==> src/rtl/seq_lock_pkg.sv <==
// Shared constants for the combination lock: FSM state encodings, default secret
// and a small sizing helper.
package seq_lock_pkg;

    localparam int unsigned DEF_SYM_W    = 3;
    localparam int unsigned DEF_CODE_LEN = 4;

    // Symbol 0 sits in the MSBs.
    localparam logic [DEF_CODE_LEN*DEF_SYM_W-1:0] DEFAULT_CODE = {3'd1, 3'd2, 3'd4, 3'd7};

    localparam int unsigned ST_W = 2;
    localparam logic [1:0] ST_IDLE     = 2'd0;
    localparam logic [1:0] ST_ENTRY    = 2'd1;
    localparam logic [1:0] ST_UNLOCKED = 2'd2;
    localparam logic [1:0] ST_LOCKOUT  = 2'd3;

    function automatic int unsigned max3(input int unsigned a, input int unsigned b,
                                         input int unsigned c);
        int unsigned m;
        m = (a > b) ? a : b;
        return (m > c) ? m : c;
    endfunction

endpackage

==> src/rtl/seq_lock_if.sv <==
// Switch/button inputs and status outputs of the combination lock.
interface seq_lock_if #(
    parameter int unsigned SYM_W = 3
);
    logic [SYM_W-1:0] sym;
    logic             enter;
    logic             unlock;
    logic             lockout;
    logic [3:0]       progress;
    logic [3:0]       fail_cnt;

    modport master (output sym, output enter,
                    input unlock, input lockout, input progress, input fail_cnt);
    modport slave  (input sym, input enter,
                    output unlock, output lockout, output progress, output fail_cnt);
endinterface

==> src/rtl/tick_gen.sv <==
// Free-running prescaler: one-cycle tick every PSC_MAX clock cycles.
module tick_gen #(
    parameter int unsigned PSC_MAX = 50_000_000
) (
    input  logic clk,
    input  logic rst_n,
    output logic tick
);
    localparam int unsigned CNT_W = (PSC_MAX > 1) ? $clog2(PSC_MAX) : 1;

    logic [CNT_W-1:0] r_cnt;
    logic             r_tick;
    logic             w_wrap;

    assign w_wrap = (r_cnt == CNT_W'(PSC_MAX - 1));

    always_ff @(posedge clk or negedge rst_n) begin
        if (!rst_n) begin
            r_cnt  <= '0;
            r_tick <= 1'b0;
        end else begin
            r_cnt  <= w_wrap ? '0 : r_cnt + CNT_W'(1);
            r_tick <= w_wrap;
        end
    end

    assign tick = r_tick;
endmodule

==> src/rtl/seq_lock.sv <==
// Sequential-code lock: synchronised switch/button entry, tick-timed unlock,
// entry timeout and lockout after repeated wrong codes.
module seq_lock
    import seq_lock_pkg::*;
#(
    parameter int unsigned                  SYM_W         = DEF_SYM_W,
    parameter int unsigned                  CODE_LEN      = DEF_CODE_LEN,
    parameter logic [CODE_LEN*SYM_W-1:0]    CODE          = DEFAULT_CODE,
    parameter int unsigned                  MAX_FAIL      = 3,
    parameter int unsigned                  PSC_MAX       = 50_000_000,
    parameter int unsigned                  UNLOCK_TICKS  = 5,
    parameter int unsigned                  LOCKOUT_TICKS = 10,
    parameter int unsigned                  TIMEOUT_TICKS = 8
) (
    input  logic       clk,
    input  logic       rst_n,
    seq_lock_if.slave  lock_bus
);
    localparam int unsigned PROG_W = $clog2(CODE_LEN + 1);
    localparam int unsigned FAIL_W = $clog2(MAX_FAIL + 1);
    localparam int unsigned DUR_W  = $clog2(max3(UNLOCK_TICKS, LOCKOUT_TICKS, TIMEOUT_TICKS) + 1);

    logic [1:0]        r_rst_sync;
    logic              w_rst_n;
    logic [SYM_W-1:0]  r_sym_s1, r_sym_s2;
    logic              r_en_s1, r_en_s2, r_en_d;
    logic [1:0]        r_rdy;
    logic              r_armed;
    logic              w_press;
    logic              w_tick;
    logic [ST_W-1:0]   r_state, w_state_nxt;
    logic [PROG_W-1:0] r_progress, w_progress_nxt;
    logic              r_mismatch, w_mismatch_nxt;
    logic [FAIL_W-1:0] r_fail, w_fail_nxt, w_fail_inc;
    logic [DUR_W-1:0]  r_dur, w_dur_nxt;
    logic              r_unlock, r_lockout;
    logic [SYM_W-1:0]  w_exp_sym;
    logic              w_sym_bad;

    // Async assert, sync release of the internal reset.
    always_ff @(posedge clk or negedge rst_n) begin
        if (!rst_n) r_rst_sync <= 2'b00;
        else        r_rst_sync <= {r_rst_sync[0], 1'b1};
    end
    assign w_rst_n = r_rst_sync[1];

    // Input synchronisers; r_armed blocks a button already held at reset release.
    always_ff @(posedge clk or negedge w_rst_n) begin
        if (!w_rst_n) begin
            r_sym_s1 <= '0;
            r_sym_s2 <= '0;
            r_en_s1  <= 1'b0;
            r_en_s2  <= 1'b0;
            r_en_d   <= 1'b0;
            r_rdy    <= 2'b00;
            r_armed  <= 1'b0;
        end else begin
            r_sym_s1 <= lock_bus.sym;
            r_sym_s2 <= r_sym_s1;
            r_en_s1  <= lock_bus.enter;
            r_en_s2  <= r_en_s1;
            r_en_d   <= r_en_s2;
            r_rdy    <= {r_rdy[0], 1'b1};
            r_armed  <= r_armed | (r_rdy[1] & ~r_en_s2);
        end
    end
    assign w_press = r_armed & r_en_s2 & ~r_en_d;

    tick_gen #(.PSC_MAX(PSC_MAX)) u_tick (
        .clk   (clk),
        .rst_n (w_rst_n),
        .tick  (w_tick)
    );

    // Expected symbol for the current position (progress is 0 in IDLE).
    always_comb begin
        w_exp_sym = '0;
        for (int i = 0; i < int'(CODE_LEN); i++) begin
            if (r_progress == PROG_W'(i))
                w_exp_sym = CODE[(int'(CODE_LEN) - 1 - i) * int'(SYM_W) +: SYM_W];
        end
    end
    assign w_sym_bad  = (r_sym_s2 != w_exp_sym);
    assign w_fail_inc = (r_fail >= FAIL_W'(MAX_FAIL)) ? r_fail : r_fail + FAIL_W'(1);

    always_comb begin
        w_state_nxt    = r_state;
        w_progress_nxt = r_progress;
        w_mismatch_nxt = r_mismatch;
        w_fail_nxt     = r_fail;
        w_dur_nxt      = w_tick ? r_dur + DUR_W'(1) : r_dur;
        case (r_state)
            ST_IDLE: begin
                w_dur_nxt = '0;
                if (w_press) begin
                    w_state_nxt    = ST_ENTRY;
                    w_progress_nxt = PROG_W'(1);
                    w_mismatch_nxt = w_sym_bad;
                end
            end
            ST_ENTRY: begin
                if (r_progress == PROG_W'(CODE_LEN)) begin
                    w_progress_nxt = '0;
                    w_mismatch_nxt = 1'b0;
                    w_dur_nxt      = '0;
                    if (!r_mismatch) begin
                        w_state_nxt = ST_UNLOCKED;
                        w_fail_nxt  = '0;
                    end else begin
                        w_fail_nxt  = w_fail_inc;
                        w_state_nxt = (w_fail_inc == FAIL_W'(MAX_FAIL)) ? ST_LOCKOUT : ST_IDLE;
                    end
                end else if (w_press) begin
                    // A press outranks a coincident tick and restarts the timeout.
                    w_progress_nxt = r_progress + PROG_W'(1);
                    w_mismatch_nxt = r_mismatch | w_sym_bad;
                    w_dur_nxt      = '0;
                end else if (w_tick && (r_dur == DUR_W'(TIMEOUT_TICKS - 1))) begin
                    w_state_nxt    = ST_IDLE;
                    w_progress_nxt = '0;
                    w_mismatch_nxt = 1'b0;
                    w_dur_nxt      = '0;
                end
            end
            ST_UNLOCKED: begin
                if (w_tick && (r_dur == DUR_W'(UNLOCK_TICKS - 1))) begin
                    w_state_nxt = ST_IDLE;
                    w_dur_nxt   = '0;
                end
            end
            ST_LOCKOUT: begin
                if (w_tick && (r_dur == DUR_W'(LOCKOUT_TICKS - 1))) begin
                    w_state_nxt = ST_IDLE;
                    w_fail_nxt  = '0;
                    w_dur_nxt   = '0;
                end
            end
            default: begin
                w_state_nxt    = ST_IDLE;
                w_progress_nxt = '0;
                w_mismatch_nxt = 1'b0;
                w_dur_nxt      = '0;
            end
        endcase
    end

    always_ff @(posedge clk or negedge w_rst_n) begin
        if (!w_rst_n) begin
            r_state    <= ST_IDLE;
            r_progress <= '0;
            r_mismatch <= 1'b0;
            r_fail     <= '0;
            r_dur      <= '0;
            r_unlock   <= 1'b0;
            r_lockout  <= 1'b0;
        end else begin
            r_state    <= w_state_nxt;
            r_progress <= w_progress_nxt;
            r_mismatch <= w_mismatch_nxt;
            r_fail     <= w_fail_nxt;
            r_dur      <= w_dur_nxt;
            r_unlock   <= (w_state_nxt == ST_UNLOCKED);
            r_lockout  <= (w_state_nxt == ST_LOCKOUT);
        end
    end

    assign lock_bus.unlock   = r_unlock;
    assign lock_bus.lockout  = r_lockout;
    assign lock_bus.progress = 4'(r_progress);
    assign lock_bus.fail_cnt = 4'(r_fail);
endmodule

==> src/flat_wrapper.sv <==
// flat-port wrapper written by rule: the top's interface ports become plain ports
module seq_lock_flat import seq_lock_pkg::*;
#(
    parameter int unsigned                  SYM_W         = DEF_SYM_W,
    parameter int unsigned                  CODE_LEN      = DEF_CODE_LEN,
    parameter logic [CODE_LEN*SYM_W-1:0]    CODE          = DEFAULT_CODE,
    parameter int unsigned                  MAX_FAIL      = 3,
    parameter int unsigned                  PSC_MAX       = 50_000_000,
    parameter int unsigned                  UNLOCK_TICKS  = 5,
    parameter int unsigned                  LOCKOUT_TICKS = 10,
    parameter int unsigned                  TIMEOUT_TICKS = 8
)
  (clk, rst_n, lock_bus_sym, lock_bus_enter, lock_bus_unlock, lock_bus_lockout, lock_bus_progress, lock_bus_fail_cnt);
  seq_lock_if #(.SYM_W(SYM_W)) lock_bus_i ();
  input  logic clk;
  input  logic rst_n;
  input wire logic [$bits(lock_bus_i.sym)-1:0] lock_bus_sym;
  input wire logic [$bits(lock_bus_i.enter)-1:0] lock_bus_enter;
  output wire logic [$bits(lock_bus_i.unlock)-1:0] lock_bus_unlock;
  output wire logic [$bits(lock_bus_i.lockout)-1:0] lock_bus_lockout;
  output wire logic [$bits(lock_bus_i.progress)-1:0] lock_bus_progress;
  output wire logic [$bits(lock_bus_i.fail_cnt)-1:0] lock_bus_fail_cnt;
  assign lock_bus_i.sym = lock_bus_sym;
  assign lock_bus_i.enter = lock_bus_enter;
  assign lock_bus_unlock = lock_bus_i.unlock;
  assign lock_bus_lockout = lock_bus_i.lockout;
  assign lock_bus_progress = lock_bus_i.progress;
  assign lock_bus_fail_cnt = lock_bus_i.fail_cnt;
  seq_lock #(.SYM_W(SYM_W), .CODE_LEN(CODE_LEN), .CODE(CODE), .MAX_FAIL(MAX_FAIL), .PSC_MAX(PSC_MAX), .UNLOCK_TICKS(UNLOCK_TICKS), .LOCKOUT_TICKS(LOCKOUT_TICKS), .TIMEOUT_TICKS(TIMEOUT_TICKS)) u_core (.clk(clk), .rst_n(rst_n), .lock_bus(lock_bus_i));
endmodule
==> config.mk <==
export PLATFORM = asap7
export DESIGN_NAME = seq_lock_flat
export DESIGN_NICKNAME = d
export VERILOG_FILES = /design/src/rtl/seq_lock_pkg.sv /design/src/rtl/seq_lock_if.sv /design/src/rtl/tick_gen.sv /design/src/rtl/seq_lock.sv /design/src/flat_wrapper.sv
export SDC_FILE = /design/constraint.sdc
export NUM_CORES = 1
export LEC_CHECK = 0
export ABC_CLOCK_PERIOD_IN_PS = 211
export BUFFER_PORTS_ARGS = -buffer_cell BUFx2_ASAP7_75t_R
export CAP_MARGIN = 0
export CELL_PAD_IN_SITES_DETAIL_PLACEMENT = 0
export CELL_PAD_IN_SITES_GLOBAL_PLACEMENT = 1
export CORE_ASPECT_RATIO = 1.2
export CORE_MARGIN = 1
export CORE_UTILIZATION = 25
export CORNER = BC
export CTS_BUF_LIST = BUFx4_ASAP7_75t_R BUFx8_ASAP7_75t_R BUFx16f_ASAP7_75t_R
export DETAILED_ROUTE_END_ITERATION = 12
export PLACE_DENSITY = 0.59
export RECOVER_POWER = 50
export SLEW_MARGIN = 40
export SYNTH_ARGS = -nofsm -noshare
export SYNTH_HDL_FRONTEND = slang
export SYNTH_SLANG_ARGS = --single-unit
==> constraint.sdc <==
# times in ps, capacitances in fF
create_clock -name clk -period 211 [get_ports clk]
set_input_delay 31.65 -clock clk [delete_from_list [all_inputs] [get_ports clk]]
set_output_delay 31.65 -clock clk [all_outputs]
set_load 0.5 [all_outputs]
==> key figures, run 1 <==
Outcome
  – Status: complete, no violations

Worst hold path
  – Worst min path class: in -> reg

Logic synthesis
  – Post-synthesis register bit count: 55
  – Largest area contributor in the netlist: DFFASRHQNx1
  – Distinct cell type count after synthesis: 30
  – Top FF cell, synth: DFFASRHQNx1
  – Area fraction of the dominant cell type after synthesis: 0.549
  – Synth Warn #: 1
  – Register area share after synthesis: 0.549
  – Post-synth ARST share: 1.00
  – Syn Inst Count: 237
  – Top cells by area, synth: DFFASRHQNx1, XOR2x2, OR3x1
  – Synth Area per Inst: between 0.15 and 0.2 um2
  – Mapped Area: 38.0 um2

CTS
  – Worst skew pair latency: 44 ps
  – CTS Buffer Depth: 2
  – Clk pin slew, worst setup/hold paths: between 20 and 25 ps
  – Post-CTS setup repair buffer count: 0
  – H-tree depth: 2
  – Clock sinks: 55
  – CTS tree: built
  – Num CTS Buffers: 5
  – Clk root buf: BUFx4

Setup path
  – CP required: between 200 and 250 ps
  – Critical path type: reg -> reg
  – Worst path slowest cell: DFFASRHQNx1
  – Crit start category: flop
  – Slowest stage delay, CP: between 40 and 50 ps
  – CP Capture Type: flop
  – Crit-path max FO: 8
  – CP cell instances: OR5x1, OR3x2, OR4x1, XOR2x2, AND2x2
  – CP arrival: about 240 ps

Cells and area
  – Post-layout util: 0.320
  – Layout Nets: between 300 and 400
  – Fillers: 734
  – Fraction of layout cells with a size suffix above 1: 0.298
  – Commonest non-fill, non-tap cells in the layout: TIEHIx1, DFFASRHQNx1, INVx1
  – Most common cell after layout, fill and taps aside: TIEHIx1
  – Synthesis-to-layout area growth: 24.6%
  – Diodes inserted: 0

Pwr
  – Peak supply drop: around 6.4 mV
  – P_leak: between 0.02 and 0.025 uW
  – Power per Cell Area: between 15000 and 20000 nW/um2

STA
  – Final period util: 0.975
  – Hold Fails Final Rpt: 0
  – Max-slew violation total from the final report: 0
  – Final setup viols: 0
  – Worst Tran Pin Value: roughly 130 ps
  – Highest Clock Rate: ~5000 MHz
  – Clk_skew: about 3.0 ps
  – Fin Hold WS: approximately 8.0 ps
  – Slew HR: 0.591
  – Clock period minus worst slack: about 210 ps
  – RSZ-0062 raised after global routing: no

Drt
  – Initial DRC Count: 27
  – DRC: 0
  – Routed wire length: just over 600 um
  – DR WL/cell: approximately 1.4 um
  – Vias per cell: between 5 and 6
  – DRT antenna net count: 0
  – DR pass1 iterations: 2
  – Vias: ~2400

Global route
  – Largest net degree at the start of global routing: 41
  – Global route overflow: 0
  – First-pass GRT wire length: roughly 1100 um
  – Number of global-route vias before repair: 2324
  – Total GRT Usage: 0.0392

Placement
  – Routability cong.: between 0.4 and 0.5
  – Detail Placement HPWL: roughly 460 um
  – Port-buffer cells: 12

Flow run
  – Max-Cap Viols: 0

Die
  – Die area: 205 um2
  – Die W: around 13 um
  – Floorplan core area: around 150 um2
  – Die height: between 15 and 20 um
  – Io pins: 16
  – Starting Density: 0.257
  – Row count: about 50
==> worst max-delay path: cells and delay by family (launching register included) <==
kind	cells	cell delay, ps
and+or+nand+nor	4	120
DFF	1	44
xor gates and xnor gates	1	27
==> layer usage <==
metal | routed length, um | track usage | share of wire | vias to the layer above
M1 | - | - | - | 954
M2 | 242 | 0.0806 | 0.39 | 1398
M3 | 325 | 0.0832 | 0.53 | 62
M4 | 28 | 0.0133 | 0.046 | 13
M5 | 18 | 0.0134 | 0.029 | 0
M6 | 0 | 0 | 0 | 0
M7 | 0 | 0 | 0 | -
==> layout make-up <==
cell class	instances	area [um2]	area share
Clock buffer	6	0.685	0.0145
Inverter	29	1.27	0.0268
Clock inverter	1	0.0583	0.00123
Timing Repair Buffer	49	3.92	0.0829
Sequential cell	55	20.8	0.441
Multi-Input combinational cell	142	15.0	0.318
Tie cell	60	2.62	0.0555
Tap cell	98	2.86	0.0604
==> synthesized netlist by cell type, types with 2 or more instances <==
library cell and number:
XNOR2x2 2, OR3x1 18, OR4x1 15, AND4x1 3, NAND2x1 15, OAI21x1 11
OA21x2 6, AND3x1 13, BUFx2 7, AO21x1 5, DFFASRHQNx1 55, OA211x2 4
INVx1 29, AOI21x1 2, AO32x1 2, OR2x2 9, OR5x1 4, AND2x2 8
XOR2x2 12, NOR2x1 6, AND5x1 2
==> logic make-up (layout without fill, tap and decap cells) <==
| logic type | Yosys count | count (layout) | synth area share |
|---|---|---|---|
| other | 2 | 60 | 0.00231 |
| flip-flops | 55 | 55 | 0.549 |
| AND/OR/NAND/NOR | 94 | 94 | 0.230 |
| XOR/XNOR | 14 | 14 | 0.0592 |
| buffers and inverters | 38 | 85 | 0.0530 |
| AO/OA/AOI/OAI | 34 | 34 | 0.106 |
==> path summary, 6_finish.rpt <==
check / from / endpoint / slack [ps] / cells past startpoint
max: u_core.u_tick.r_cnt[4]$_DFF_PN0_ / u_core.u_tick.r_cnt[21]$_DFF_PN0_ / 5 / 5
max reg2reg: u_core.u_tick.r_cnt[4]$_DFF_PN0_ / u_core.u_tick.r_cnt[21]$_DFF_PN0_ / 5 / 5
min in group asynchronous: rst_n / u_core.r_rst_sync[0]$_DFF_PN0_ / 11 / 4
min reg2reg: u_core.r_rdy[0]$_DFF_PN0_ / u_core.r_rdy[1]$_DFF_PN0_ / 29 / 1
min: lock_bus_sym[2] / u_core.r_sym_s1[2]$_DFF_PN0_ / 8 / 3
max in group asynchronous: u_core.r_rst_sync[1]$_DFF_PN0_ / u_core.r_dur[2]$_DFF_PN0_ / 71 / 2
==> registers in the layout (all words and copies together) (netlist names) <==
register	flops
u_core.r_fail	2
u_core.r_state	2
u_core.r_en_s2	1
u_core.u_tick.r_cnt	26
u_core.r_progress	3
u_core.r_dur	4
u_core.r_en_s1	1
u_core.r_rst_sync	2
u_core.u_tick.tick	1
u_core.r_rdy	2
u_core.lock_bus.lockout	1
u_core.r_sym_s1	3
u_core.r_en_d	1
u_core.lock_bus.unlock	1
u_core.r_mismatch	1
u_core.r_armed	1
u_core.r_sym_s2	3
==> through the flow <==
stage	setup TNS (ps)	cell area (um2)	power [uW]	instances	setup slack, ps
floorplan	-37.7	40.5	570	295	-17.0
global placement	0	45.8	634	422	4.22
detailed placement	0	45.8	634	422	3.18
CTS	0	47.4	836	440	4.10
global route	0	47.3	864	440	0.214
finish	0	47.3	826	440	5.20
==> report_power, final <==
| part | switching [uW] | leakage, uW | internal, uW |
|---|---|---|---|
| clock network | 119 | 0.000565 | 80.3 |
| registers | 34.4 | 0.00597 | 321 |
| logic | 148 | 0.0159 | 123 |
==> what timing repair did <==
action                                 CTS  global route
endpoints found under the hold margin    6             0
gates resized for setup                  1             0
hold buffers                            11             0
setup endpoints to repair                1             0
Power figures use the tool's default switching activity.
==> run 2, diff against run 1 <==
--- a/config.mk
+++ b/config.mk
@@ -16,6 +16,7 @@
 export CORNER = BC
 export CTS_BUF_LIST = BUFx4_ASAP7_75t_R BUFx8_ASAP7_75t_R BUFx16f_ASAP7_75t_R
 export DETAILED_ROUTE_END_ITERATION = 12
+export MAX_ROUTING_LAYER = M5
 export PLACE_DENSITY = 0.59
 export RECOVER_POWER = 50
 export SLEW_MARGIN = 40
==> run 2 against run 1 <==
Against the previous run: total power is essentially flat; clock power is essentially flat; fmax is essentially flat; flip-flop and latch count is the same; wire length grew 0.49%; sequential power is essentially flat; via count shrank 1.3%; first-iteration DRC count shrank 44%; final area grew 0.19%.
==> key figures, run 2 (synthesis results as in run 1) <==
Die
  – Die W: 13.2 um (unchanged)
  – Die area: 205 um2 (unchanged)
  – Floorplan core area: 148 um2 (unchanged)
  – Io pins: 16 (unchanged)
  – Row count: 49 (unchanged)
  – Die height: 15.5 um (unchanged)
  – Starting Density: 0.257 (unchanged)

Setup path
  – CP required: 242 ps (about the same)
  – CP startpoint: u_core.u_tick.r_cnt[4]$_DFF_PN0_
  – Crit start category: flop
  – Slowest stage delay, CP: 44 ps (about the same)
  – Crit path buf inv count: 0 (unchanged)
  – Crit-path leading delay family: simple AND/OR/NAND/NOR gates
  – CP Capture Type: flop
  – CP cell instances: OR5x1, OR3x2, OR4x1, XOR2x2, AND2x2
  – Worst path slowest cell: DFFASRHQNx1
  – Critical path type: reg -> reg
  – Crit-path max FO: 8 (unchanged)
  – Worst r2r src: u_core.u_tick.r_cnt[4]$_DFF_PN0_
  – CP arrival: 237 ps (about the same)

Cells and area
  – Fillers: 712 (-3.0%)
  – Synthesis-to-layout area growth: 24.8%
  – Storage element area: 20.8 um2 (unchanged)
  – Final Cell Area: 47.4 um2 (+0.19%)
  – Most common cell after layout, fill and taps aside: TIEHIx1
  – Max reg flops: 26 (unchanged)
  – Commonest non-fill, non-tap cells in the layout: TIEHIx1, DFFASRHQNx1, INVx1
  – Fraction of layout cells with a size suffix above 1: 0.300 (+0.00205)
  – Diodes inserted: 0 (unchanged)
  – Area taken by multi-input logic gates: 15.0 um2 (unchanged)
  – Biggest regs: u_core.u_tick.r_cnt x26, u_core.r_dur x4
  – Reg with most FFs: u_core.u_tick.r_cnt
  – Non-Filler Instances: 441 (+0.23%)
  – Layout Nets: 349 (+0.29%)

Drt
  – Initial DRC Count: 15 (-44%)
  – DRC: 0 (unchanged)
  – DR pass1 iterations: 2 (unchanged)
  – DRT antenna net count: 0 (unchanged)
  – Vias: 2396 (-1.3%)
  – Routed wire length: 617 um (+0.49%)
  – Vias per cell: 5.43 (-1.5%)
  – DR WL/cell: 1.40 um (+0.26%)

STA
  – Highest Clock Rate: 4860 MHz (about the same)
  – Clock period minus worst slack: 206 ps (+0.0219 ps)
  – Fin Hold WS: 7.76 ps (-0.195 ps)
  – Hold Fails Final Rpt: 0 (unchanged)
  – Final period util: 0.975 (about the same)
  – Final setup viols: 0 (unchanged)
  – Slew HR: 0.594 (+0.00365)
  – RSZ-0062 raised after global routing: no
  – Worst Tran Pin Value: 130 ps (-1.17 ps)
  – Setup WS post-layout: 5.18 ps (-0.0219 ps)
  – Max-slew violation total from the final report: 0 (unchanged)
  – Clk_skew: 3.07 ps (+0.0290 ps)

CTS
  – H-tree depth: 2 (unchanged)
  – Worst skew pair latency: 44 ps (about the same)
  – Clk root buf: BUFx4
  – CTS tree: built
  – CTS Buffer Depth: 2 (unchanged)
  – Clk pin slew, worst setup/hold paths: 21 ps (about the same)
  – Num CTS Buffers: 5 (unchanged)
  – Clock sinks: 55 (unchanged)

Pwr
  – Peak supply drop: 7.05 mV (+10%)
  – P_leak: 0.0225 uW (+0.46%)
  – Design Power: 826 uW (about the same)
  – Power per Cell Area: 17400 nW/um2 (-0.23%)

Placement
  – Setup WS pre-CTS: 2.59 ps (-0.594 ps)
  – Inst Count DP: 422 (unchanged)
  – Port-buffer cells: 12 (unchanged)
  – Routability cong.: 0.514 (+2.9%)
  – Detail Placement HPWL: 457 um (-1.5%)
  – Placed Area: 45.8 um2 (unchanged)

Global route
  – Total GRT Usage: 0.0512 (+0.0120)
  – Largest net degree at the start of global routing: 41 (unchanged)
  – First-pass GRT wire length: 1060 um (+0.28%)
  – Number of global-route vias before repair: 2324 (unchanged)
  – Global route overflow: 0 (unchanged)

Worst hold path
  – Hold_sp: lock_bus_sym[2]
  – Worst min path class: in -> reg

Flow run
  – Max-Cap Viols: 0 (unchanged)

Outcome
  – Status: complete, no violations
[run 2: changes by cell type in the layout (fill, tap and decap cells not counted), sizes merged]
cell	delta
BUF	+1
[run 2: layout make-up]
cell class | count | area share
multi-input cells | 142 | 0.317
repair buffers | 50 | 0.0846
clock inverters | 1 | 0.00123
tie cells | 60 | 0.0554
well taps | 98 | 0.0603
inverters | 29 | 0.0268
flip-flops and latches | 55 | 0.440
clock buffers | 6 | 0.0145
[run 2: metal layers]
layer,wire length (um),track usage
M7,0,-
M4,30,0.0137
M3,322,0.0834
M6,0,-
M2,248,0.0804
M5,16,0.0138
[run 2: timing repair]
action	4_1_cts	5_1_grt
endpoints found under the hold margin	6	0
gates resized for setup	1	0
endpoints found under the setup margin	1	1
pin swaps	0	1
hold buffers	11	0
setup buffers	0	1
[run 2: tightest hold or removal path, delay by kind of cell]
family	cells	cell delay, ps
buffers and inverters	3	34
[run 2: through the flow]
step                      utilization  TNS, ps
after floorplan                     -    -37.7
after global routing            0.320        0
final                           0.320        0
after CTS                       0.320        0
after global placement          0.310        0
after detailed placement        0.310        0
[run 2: path summary, 6_finish.rpt]
path / end / slack [ps] / cells past startpoint
max: u_core.u_tick.r_cnt[21]$_DFF_PN0_ / 5 / 5
min: u_core.r_sym_s1[2]$_DFF_PN0_ / 8 / 3
max reg2reg: u_core.u_tick.r_cnt[21]$_DFF_PN0_ / 5 / 5
min reg2reg: u_core.r_rdy[1]$_DFF_PN0_ / 29 / 1
max in group asynchronous: u_core.lock_bus.lockout$_DFF_PN0_ / 72 / 2
min in group asynchronous: u_core.r_rst_sync[1]$_DFF_PN0_ / 10 / 4
[run 2: where the power goes]
| group | leakage, uW | total [uW] | internal [uW] | switching [uW] |
|---|---|---|---|---|
| combinational | 0.0160 | 271 | 123 | 148 |
| sequential | 0.00597 | 355 | 321 | 34.0 |
| clock | 0.000565 | 200 | 80.3 | 119 |
